`config.mk`:
```
export PLATFORM = asap7
export DESIGN_NAME = bmp_pixel_proc
export DESIGN_NICKNAME = d
export VERILOG_FILES = /design/src/rtl/bmp_pkg.sv /design/src/rtl/bmp_byte_op.sv /design/src/rtl/bmp_pixel_proc.sv
export SDC_FILE = /design/constraint.sdc
export NUM_CORES = 1
export LEC_CHECK = 0
export BUFFER_PORTS_ARGS = -buffer_cell BUFx2_ASAP7_75t_R
export CORE_ASPECT_RATIO = 1.25
export CORE_MARGIN = 1.2
export CORE_UTILIZATION = 35
export CORNER = BC
export DETAILED_ROUTE_END_ITERATION = 10
export GPL_ROUTABILITY_DRIVEN = 0
export MAX_ROUTING_LAYER = M5
export PLACE_DENSITY = 0.57
export SYNTH_ARGS = -nofsm -noshare
export SYNTH_HDL_FRONTEND = slang
export SYNTH_SLANG_ARGS = --single-unit
```
`constraint.sdc`:
```
# times in ps, capacitances in fF
create_clock -name clk -period 410 [get_ports clk]
set_input_delay 41 -clock clk [delete_from_list [all_inputs] [get_ports clk]]
set_output_delay 41 -clock clk [all_outputs]
set_load 1 [all_outputs]
```
`src/rtl/bmp_pkg.sv`:
```
// Shared constants for the BMP pixel processing stage.
// State encoding, header signature and pixel operation selects.
package bmp_pkg;

    localparam int HDR_BYTES_C = 54;

    localparam logic [7:0] BMP_SIG_B = 8'h42;
    localparam logic [7:0] BMP_SIG_M = 8'h4D;

    localparam logic MODE_THRESH = 1'b0;
    localparam logic MODE_BRIGHT = 1'b1;

    localparam logic [1:0] IDLE   = 2'd0;
    localparam logic [1:0] HEADER = 2'd1;
    localparam logic [1:0] PIXELS = 2'd2;

endpackage

```
`src/rtl/bmp_byte_op.sv`:
```
// Per-byte pixel operation: threshold or saturating brightness.
// Passes the byte through unchanged when en is low.
module bmp_byte_op
    import bmp_pkg::*;
(
    input  logic       mode,
    input  logic [7:0] p,
    input  logic       en,
    input  logic [7:0] b,
    output logic [7:0] y
);

    logic [8:0] sum;
    logic [7:0] res;

    always_comb begin
        sum = {1'b0, b} + {1'b0, p};
        if (mode == MODE_BRIGHT)
            res = sum[8] ? 8'hFF : sum[7:0];
        else
            res = (b >= p) ? 8'hFF : 8'h00;
        y = en ? res : b;
    end

endmodule

```
`src/rtl/bmp_pixel_proc.sv`:
```
// BMP header parser and per-byte pixel processor with registered output.
// Optional PIX_STATS_EN adds the pix_cnt processed-byte counter port.
module bmp_pixel_proc
    import bmp_pkg::*;
#(
    parameter int DATA_BUS_SIZE = 32,
    parameter int HDR_BYTES     = HDR_BYTES_C
) (
    input  logic                     clk,
    input  logic                     rst_n,
    input  logic                     in_valid,
    output logic                     in_ready,
    input  logic [DATA_BUS_SIZE-1:0] in_data,
    input  logic                     in_mode,
    input  logic [7:0]               in_data_proc,
    output logic                     out_valid,
    input  logic                     out_ready,
    output logic [DATA_BUS_SIZE-1:0] out_data,
    output logic                     out_last,
    output logic [31:0]              file_size,
    output logic                     hdr_err
`ifdef PIX_STATS_EN
    ,
    output logic [31:0]              pix_cnt
`endif
);

    localparam int          BPW   = DATA_BUS_SIZE / 8;
    localparam logic [31:0] BPW_W = 32'(BPW);
    localparam logic [31:0] HDR_W = 32'(HDR_BYTES);

    logic [1:0]               state, state_nxt;
    logic [31:0]              byte_cnt, fs_nxt;
    logic                     mode_q, mode_eff;
    logic [7:0]               p_q, p_eff, sig0_q, sig0_nxt;
    logic                     accept, first, sig_bad, hdr_end;
    logic                     err_nxt, err_fin, is_last;
    logic [BPW-1:0]           en;
    logic [DATA_BUS_SIZE-1:0] proc_data;

    assign in_ready = !out_valid || out_ready;
    assign accept   = in_valid && in_ready;
    assign first    = (state == IDLE);

    // Header capture: byte_cnt is 0 in IDLE, so offsets are absolute.
    always_comb begin : scan
        logic [31:0] off;
        logic [7:0]  bk;
        fs_nxt   = file_size;
        sig0_nxt = sig0_q;
        sig_bad  = 1'b0;
        hdr_end  = 1'b0;
        for (int k = 0; k < BPW; k++) begin
            off = byte_cnt + 32'(k);
            bk  = in_data[8*k +: 8];
            if (off == 32'd0)
                sig0_nxt = bk;
            if (off == 32'd1)
                sig_bad = (sig0_nxt != BMP_SIG_B) || (bk != BMP_SIG_M);
            case (off)
                32'd2:   fs_nxt[7:0]   = bk;
                32'd3:   fs_nxt[15:8]  = bk;
                32'd4:   fs_nxt[23:16] = bk;
                32'd5:   fs_nxt[31:24] = bk;
                default: ;
            endcase
            if (off == HDR_W - 32'd1)
                hdr_end = 1'b1;
        end
        err_nxt = (first ? 1'b0 : hdr_err) | sig_bad;
        err_fin = err_nxt | (hdr_end && (fs_nxt <= HDR_W));
    end

    always_comb begin : mask
        logic [31:0] off;
        en = '0;
        for (int k = 0; k < BPW; k++) begin
            off   = byte_cnt + 32'(k);
            en[k] = !err_fin && (off >= HDR_W) && (off < fs_nxt);
        end
    end

    always_comb begin
        if (hdr_end)
            is_last = err_fin || (fs_nxt <= byte_cnt + BPW_W);
        else
            is_last = (state == PIXELS) && (byte_cnt + BPW_W >= fs_nxt);
    end

    always_ff @(posedge clk or negedge rst_n) begin
        if (!rst_n)
            state <= IDLE;
        else
            state <= state_nxt;
    end

    always_comb begin
        state_nxt = state;
        if (accept) begin
            unique case (1'b1)
                is_last:
                    state_nxt = IDLE;
                !is_last && (hdr_end || state == PIXELS):
                    state_nxt = PIXELS;
                default:
                    state_nxt = HEADER;
            endcase
        end
    end

    // The first beat uses the live operands; later beats use latched ones.
    always_comb begin
        mode_eff = first ? in_mode : mode_q;
        p_eff    = first ? in_data_proc : p_q;
    end

    for (genvar g = 0; g < BPW; g++) begin : g_op
        bmp_byte_op u_op (
            .mode (mode_eff),
            .p    (p_eff),
            .en   (en[g]),
            .b    (in_data[8*g +: 8]),
            .y    (proc_data[8*g +: 8])
        );
    end

    always_ff @(posedge clk or negedge rst_n) begin
        if (!rst_n) begin
            byte_cnt  <= '0;
            file_size <= '0;
            hdr_err   <= 1'b0;
            sig0_q    <= '0;
            mode_q    <= MODE_THRESH;
            p_q       <= '0;
            out_valid <= 1'b0;
            out_data  <= '0;
            out_last  <= 1'b0;
        end else begin
            if (accept) begin
                byte_cnt  <= (state_nxt == IDLE) ? 32'd0 : byte_cnt + BPW_W;
                file_size <= fs_nxt;
                sig0_q    <= sig0_nxt;
                hdr_err   <= err_fin;
                if (first) begin
                    mode_q <= in_mode;
                    p_q    <= in_data_proc;
                end
                out_valid <= 1'b1;
                out_data  <= proc_data;
                out_last  <= is_last;
            end else if (out_ready) begin
                out_valid <= 1'b0;
            end
        end
    end

`ifdef PIX_STATS_EN
    logic [31:0] n_proc;

    always_comb begin
        n_proc = '0;
        for (int k = 0; k < BPW; k++)
            n_proc = n_proc + 32'(en[k]);
    end

    always_ff @(posedge clk or negedge rst_n) begin
        if (!rst_n)
            pix_cnt <= '0;
        else if (accept)
            pix_cnt <= (first ? 32'd0 : pix_cnt) + n_proc;
    end
`endif

endmodule

```
**Word level (Yosys, flattened, before mapping)**

Cells that the tools add are included.

- Flip-flop bits (word level): 118

- Add/subtract/negate cells: 8
- Order comparisons: 15
- Equal/unequal tests: 33
- Mux-type cells: 53
- Bitwise operators: 2
- Reduce and logical (&&, ||, !) cells: 29

Operators with widths:

| operator | number |
|---|---|
| 8-bit two-way mux | 37 |
| 32-bit by 2-bit equality test with 1-bit output, second input constant | 8 |
| 32-bit by 3-bit equality test with 1-bit output, second input constant | 8 |
| 32-bit by 1-bit equality test with 1-bit output, second input constant | 4 |
| 32-bit by 6-bit equality test with 1-bit output, second input constant | 4 |
| 32-bit by 6-bit greater-or-equal comparator with 1-bit output, second input constant | 4 |
| 32-bit zero test | 4 |
| 32-bit < comparator | 4 |
| 32-bit by 2-bit adder with 32-bit output, second input constant | 2 |
| 8-bit by 7-bit inequality test with 1-bit output, second input constant | 8 |
| 8-bit by 8-bit adder with 9-bit output | 4 |
| 32-bit by 1-bit adder with 32-bit output, second input constant | 1 |
| 32-bit by 3-bit adder with 32-bit output, second input constant | 1 |
| 32-bit greater-or-equal comparator | 1 |
| 8-bit greater-or-equal comparator | 4 |
| 32-bit <= comparator | 1 |
| 32-bit by 6-bit <= comparator with 1-bit output, second input constant | 1 |
| 32-bit two-way mux | 1 |
| 1-bit two-way mux | 13 |
| 1-bit logical AND | 12 |
| 1-bit logical OR | 7 |
| 2-bit zero test | 2 |
| 2-bit one-hot mux with 2 select lines | 1 |
| 1-bit zero test | 3 |
| other kinds (4) | 5 |

**Logic depth before layout (Yosys ltp)**

- Word-level depth: 18
- Depth in mapped cells: 17
- Mapped depth without buffers: 16

**Hierarchy**

Synthesis repeated with hierarchy kept, for this count alone.

- Cells, all modules: 1343
- Area total of the unflattened synthesis: 171.359 um^2

Modules (own cells, without submodules):

| module | instances | cells an instance | area each (um^2) | sequential area each (um^2) |
|---|---|---|---|---|
| bmp_pixel_proc | 1 | 1007 | 132.168 | 40.941 |
| bmp_byte_op | 4 | 84 | 9.798 | 0.000 |

**Worst setup path before layout**

No wires, ideal clock.

- Path type: flip-flop to flip-flop
- Start point: register state[0]
- End point: register out_data[3]
- Setup time: 14.8 ps
- Data arrival time: 379.4 ps
- Required time: 395.2 ps
- Setup slack: 15.8 ps
- Cell stages (with the launch flop): 18
- Buffers on the path: 2
- Clock period less this slack: 394.2 ps
- Cells stage by stage: DFFASRHQNx1 BUFx2 NAND2x1 NOR2x1 AO21x1 BUFx2 INVx1 FAx1 INVx1 FAx1 FAx1 FAx1 INVx1 MAJx2 INVx1 MAJx2 AOI21x1 OA211x2

RTL lines:

| what | RTL line | RTL |
|---|---|---|
| start, declared | bmp_pixel_proc.sv:32 | `logic [1:0] state, state_nxt;` |
| start signal, assigned | bmp_pixel_proc.sv:94 | `state <= state_nxt;` |
| 2-bit zero test * | bmp_pixel_proc.sv:43 | `assign first = (state == IDLE);` |
| 8-bit two-way mux * | n/a |  |
| named net g_op[0].u_op.p[2] | bmp_byte_op.sv:7 | `input logic [7:0] p,` |
| 8-bit by 8-bit adder with 9-bit output / 8-bit greater-or-equal comparator (equally long branches) | bmp_byte_op.sv:17, bmp_byte_op.sv:21 |  |
| 8-bit two-way mux (on tied branches) | bmp_byte_op.sv:19, bmp_byte_op.sv:21 |  |
| 8-bit two-way mux * | bmp_byte_op.sv:18 | `if (mode == MODE_BRIGHT)` |
| 8-bit two-way mux * | bmp_byte_op.sv:22 | `y = en ? res : b;` |
| end signal, assigned | bmp_pixel_proc.sv:149 | `out_data <= proc_data;` |
| end, declared | bmp_pixel_proc.sv:18 | `output logic [DATA_BUS_SIZE-1:0] out_data,` |

The timed path passes the listed nets; every way through them passes the cells marked *.
A chain may end at the register's enable or synchronous reset.

**Final worst setup path**

- Start point: register byte_cnt[20]
- End point: register out_data[9]

- Cells in the longest elaborated chain, start to end: 14

RTL lines:

| what | RTL line | RTL |
|---|---|---|
| start, declared | bmp_pixel_proc.sv:33 | `logic [31:0] byte_cnt, fs_nxt;` |
| start signal, assigned | bmp_pixel_proc.sv:140 | `byte_cnt <= (state_nxt == IDLE) ? 32'd0 : byte_cnt + BPW_W;` |
| parallel branches: the longest is 12 deep, another holds 32-bit by 1-bit adder with 32-bit output | n/a |  |
| 1-bit logical AND * | bmp_pixel_proc.sv:79 | `en[k] = !err_fin && (off >= HDR_W) && (off < fs_nxt);` |
| 8-bit two-way mux * | bmp_byte_op.sv:22 |  |

Mark *: on every way between the ends.

==> results.txt <==
----------------------------------------------------
[Die]
  Initial core utilization ... 0.357
  Number of primary I/O pins ... around 110
  Chip height ... ~27 um
  Die X-Extent ... 21.9 um
  Standard-cell rows ... 89
  Die Outline Area ... roughly 590 um2
  Core region area ... 467 um2

[Detailed routing]
  ANT nets after route ... 0
  Vias per cell ... 8.26
  Total wirelength of the detailed-routed design ... roughly 5.2 mm
  Residual DRC ... 0
  Overall via count from detail_route ... roughly 14k
  Routed wirelength normalized by instance count ... between 3 and 4 um
  Detailed router's first-iteration violation count ... roughly 420
  Count of TritonRoute iterations in the first routing pass ... 4

[Pwr]
  Power share of the sequential group ... 0.213
  Overall Power ... 0.00266 W
  Power per unit of standard cell area ... 13800 nW/um2
  Combinational Power Share ... 0.532
  Total leakage power ... ~120 nW
  Clock share of power ... 0.254
  Fraction of power spent switching nets ... 0.390
  Peak ir drop on the vdd network ... just over 0.005 V
  Int Power ... roughly 0.0016 W
  Net switching power ... slightly above 0.001 W

[Global route]
  Number of global-route vias before repair ... between 10k and 15k
  Overflow after GRT ... 0
  All-layer global routing usage ... 0.137
  Wire length of the first global-routing pass ... about 7.6 mm
  Largest net degree at the start of global routing ... 77

[Timing]
  Worst-case clock skew ... between 5 and 6 ps
  Pins over their slew limit ... 0
  Count of endpoints failing setup in the final report ... 0
  Hold Slack ... about 3 ps
  Worst Max-Slew Pin Slew ... 259 ps
  Final number of hold-violating endpoints ... 0
  Unrepaired setup endpoints after global routing ... true
  Slew margin rel. ... 0.191
  Post-layout minimum cycle time ... a little over 400 ps
  Peak Freq ... around 2.5 GHz
  Ratio of final minimum period to clock period ... 0.993

[Critical path]
  Delay of the slowest cell on the worst path ... roughly 47 ps
  Kind of cell adding the most delay to the critical path ... compound AO/OA/AOI/OAI gates
  CP Capture Type ... register
  Cell-by-cell trace of the critical path ... AND4x2, AND4x2, BUFx6f, BUFx6f, AO21x1, AO211x2, AO211x2, AND5x2, NOR2x1, AND3x2, OA211x2, OA211x2, AOI22x1
  Data arrival at the endpoint of the critical path ... 451 ps
  Worst-path cell with the longest stage delay ... DFFASRHQNx1_ASAP7_75t_R
  Kind of critical path ... register to register
  Critical Path Source Type ... register
  Count of buffering cells on the critical path with inverters included ... 2
  Critical path data required time ... 454 ps
  CP max FO ... 23

[Job]
  Number of violations of the max-capacitance limit ... 0

[Synth]
  Number of distinct library cell variants in the gate-level netlist after synthesis ... 56
  Post-synthesis instance total ... about 1.3k
  Synthesis warning total ... 1
  Top_reg_cell synth ... DFFASRHQNx1_ASAP7_75t_R
  Post-synthesis sequential element count ... 114
  Synth Area per Inst ... between 0.1 and 0.15 um2
  Fraction of synthesis flops using an asynchronous set or reset pin ... 1.00
  Sequential fraction of the synthesis area ... 0.259
  Cell area after technology mapping ... between 150 and 200 um2

[Layout]
  Fraction of layout instances using a drive strength above 1 ... 0.390
  Final core utilization ... 0.413
  Area added between synthesis and finish ... 15.7%
  Final net count ... between 1.5k and 2k
  Number of standard cells in the final layout excluding fillers ... roughly 1.7k
  Antenna Diode Count ... 0
  Fill count ... between 2k and 2.5k

[Placement]
  Cell Count Post-Placement ... between 1.5k and 2k
  Half-perimeter wire length of the detailed placement result ... about 4 mm
  Buffers on Ports ... approximately 110

[CTS]
  Total CTS buffers ... 17
  CTS H-tree lvls ... 4
  Buffer depth of the longest clock path ... 2
  Clock latency of the later-clocked register in the worst-skew pair ... just over 60 ps
  TritonCTS clock tree ... done
  Sinks on Clock Net ... 114
  Root Buffer Master ... BUFx8_ASAP7_75t_R
  Number of hold buffers added after CTS ... 0
  Clock-pin transition on the worst setup and hold timing paths ... slightly below 10 ps

[Worst hold path]
  Hold/Removal Path Class ... input pin to async pin

[Status]
  Run status ... finished, final reports clean

----------------------------------------------------
worst register-to-register path, stage by stage, from the launching register on:
cell                     delay, ps
DFFASRHQNx1_ASAP7_75t_R         47
AND4x2_ASAP7_75t_R              34
AND4x2_ASAP7_75t_R              34
BUFx6f_ASAP7_75t_R              19
BUFx6f_ASAP7_75t_R              39
AO21x1_ASAP7_75t_R              20
AO211x2_ASAP7_75t_R             24
AO211x2_ASAP7_75t_R             24
AND5x2_ASAP7_75t_R              31
NOR2x1_ASAP7_75t_R              12
AND3x2_ASAP7_75t_R              16
OA211x2_ASAP7_75t_R             30
OA211x2_ASAP7_75t_R             44
AOI22x1_ASAP7_75t_R             18
power groups by stage:
stage	sequential, W	combinational, W	clock [W]
6_report	0.000568	0.00142	0.000678
5_1_grt	0.000574	0.00147	0.000697
3_3_place_gp	0.000575	0.00140	0
3_5_place_dp	0.000574	0.00140	0
2_1_floorplan	0.000554	0.00117	0
4_1_cts	0.000568	0.00140	0.000683
stage by stage:
step	instance area, um2	worst slack, ps	setup TNS [ps]
4_1_cts	192	4.90	0
6_report	193	2.69	0
3_5_place_dp	185	6.98	0
5_1_grt	193	-3.67	-18.8
2_1_floorplan	172	15.8	0
3_3_place_gp	185	6.08	0
registers in the layout (all words and copies together), names as in the netlist:
name / cells
file_size: 32
byte_cnt: 30
sig0_q: 6
out_last: 1
hdr_err: 1
p_q: 8
state: 2
out_data: 32
out_valid: 1
mode_q: 1
cell usage after synthesis, types with 3 or more instances:
master | number | area (um2)
INVx1_ASAP7_75t_R | 130 | 5.69
AO21x1_ASAP7_75t_R | 127 | 11.1
DFFASRHQNx1_ASAP7_75t_R | 114 | 43.2
OA21x2_ASAP7_75t_R | 76 | 7.76
NAND2x1_ASAP7_75t_R | 61 | 5.34
BUFx2_ASAP7_75t_R | 50 | 3.65
AND2x2_ASAP7_75t_R | 47 | 4.11
AOI21x1_ASAP7_75t_R | 46 | 5.37
MAJx2_ASAP7_75t_R | 45 | 5.90
NOR2x1_ASAP7_75t_R | 41 | 3.59
XNOR2x2_ASAP7_75t_R | 39 | 6.25
AND3x1_ASAP7_75t_R | 34 | 2.97
OAI22x1_ASAP7_75t_R | 34 | 4.96
OR3x1_ASAP7_75t_R | 33 | 2.89
OR5x1_ASAP7_75t_R | 32 | 3.73
AND4x1_ASAP7_75t_R | 31 | 3.16
OR4x1_ASAP7_75t_R | 31 | 3.16
BUFx3_ASAP7_75t_R | 29 | 2.54
OR2x2_ASAP7_75t_R | 27 | 2.36
OAI21x1_ASAP7_75t_R | 25 | 2.92
AO31x2_ASAP7_75t_R | 17 | 3.97
FAx1_ASAP7_75t_R | 17 | 3.47
OA211x2_ASAP7_75t_R | 16 | 1.87
OA221x2_ASAP7_75t_R | 16 | 3.73
XOR2x2_ASAP7_75t_R | 14 | 2.25
BUFx6f_ASAP7_75t_R | 13 | 1.90
AND5x1_ASAP7_75t_R | 11 | 1.28
AOI22x1_ASAP7_75t_R | 11 | 1.60
BUFx4f_ASAP7_75t_R | 11 | 1.28
OA22x2_ASAP7_75t_R | 11 | 1.60
AO221x1_ASAP7_75t_R | 9 | 1.31
NAND3x1_ASAP7_75t_R | 9 | 1.44
AO32x1_ASAP7_75t_R | 8 | 0.933
AND4x2_ASAP7_75t_R | 6 | 0.700
AO211x2_ASAP7_75t_R | 6 | 1.40
AOI211x1_ASAP7_75t_R | 6 | 1.05
NOR3x1_ASAP7_75t_R | 5 | 0.802
OA31x2_ASAP7_75t_R | 5 | 1.09
AO22x1_ASAP7_75t_R | 4 | 0.525
AOI221x1_ASAP7_75t_R | 3 | 0.612
NAND2x2_ASAP7_75t_R | 3 | 0.437
layer usage:
layer / global-route usage / wire, um
M3: 0.237 / 2830
M6: - / 0
M7: - / 0
M5: 0.0272 / 164
M4: 0.0159 / 377
M2: 0.224 / 1830
path summary, 6_finish.rpt:
path	start	slack [ps]	to	cells past startpoint
max	byte_cnt[20]	3	out_data[9]	13
max reg2reg	byte_cnt[20]	3	out_data[9]	13
min	rst_n	3	p_q[5]	1
max in group asynchronous	rst_n	261	byte_cnt[18]	2
min in group clk	in_data[9]	4	out_data[9]	3
min reg2reg	p_q[2]	48	p_q[2]	2
placed cells by master (no fill, tap or decap), types with 10 or more instances in the layout:
cell                     netlist  final
AND2x2_ASAP7_75t_R            47     46
AND3x1_ASAP7_75t_R            34     34
AND4x1_ASAP7_75t_R            31     27
AND4x2_ASAP7_75t_R             6     10
AND5x1_ASAP7_75t_R            11     11
AO21x1_ASAP7_75t_R           127    127
AO31x2_ASAP7_75t_R            17     17
AOI21x1_ASAP7_75t_R           46     46
AOI22x1_ASAP7_75t_R           11     11
BUFx16f_ASAP7_75t_R            0     16
BUFx2_ASAP7_75t_R             50    113
BUFx3_ASAP7_75t_R             29     90
BUFx6f_ASAP7_75t_R            13     16
DFFASRHQNx1_ASAP7_75t_R      114    114
FAx1_ASAP7_75t_R              17     17
INVx1_ASAP7_75t_R            130    130
MAJx2_ASAP7_75t_R             45     45
NAND2x1_ASAP7_75t_R           61     59
NOR2x1_ASAP7_75t_R            41     41
OA211x2_ASAP7_75t_R           16     16
OA21x2_ASAP7_75t_R            76     76
OA221x2_ASAP7_75t_R           16     16
OA22x2_ASAP7_75t_R            11     11
OAI21x1_ASAP7_75t_R           25     25
OAI22x1_ASAP7_75t_R           34     34
OR2x2_ASAP7_75t_R             27     27
OR3x1_ASAP7_75t_R             33     33
OR4x1_ASAP7_75t_R             31     31
OR5x1_ASAP7_75t_R             32     32
TIEHIx1_ASAP7_75t_R            1    114
XNOR2x2_ASAP7_75t_R           39     39
XOR2x2_ASAP7_75t_R            14     14
logic make-up (layout without fill, tap and decap cells):
family	after synthesis	in the layout	synth area share
buffers and inverters	236	378	0.0919
AOI/OAI and AO/OA	426	426	0.316
xor gates and xnor gates	55	55	0.0531
DFF	114	114	0.259
adders and majority gates	62	62	0.0563
other	1	114	0.000262
and+or+nand+nor	378	378	0.223
area by class of cell:
cell class                 count  area (um2)  share of cell area
clock buffer                  23        6.39              0.0331
clock inverter                 7       0.569             0.00295
inverter                     131        5.74              0.0298
multi-input combinational    921         108               0.562
sequential                   114        43.2               0.224
tap                          178        5.19              0.0269
tie                          114        4.99              0.0259
timing repair buffer         217        18.3              0.0949
timing repair:
| item | 4_1_cts | 5_1_grt |
|---|---|---|
| setup buffers | 0 | 3 |
| endpoints found under the setup margin | 0 | 45 |
| endpoints found under the hold margin | 0 | 0 |
| gates resized for setup | 0 | 9 |
Power figures use the tool's default switching activity.
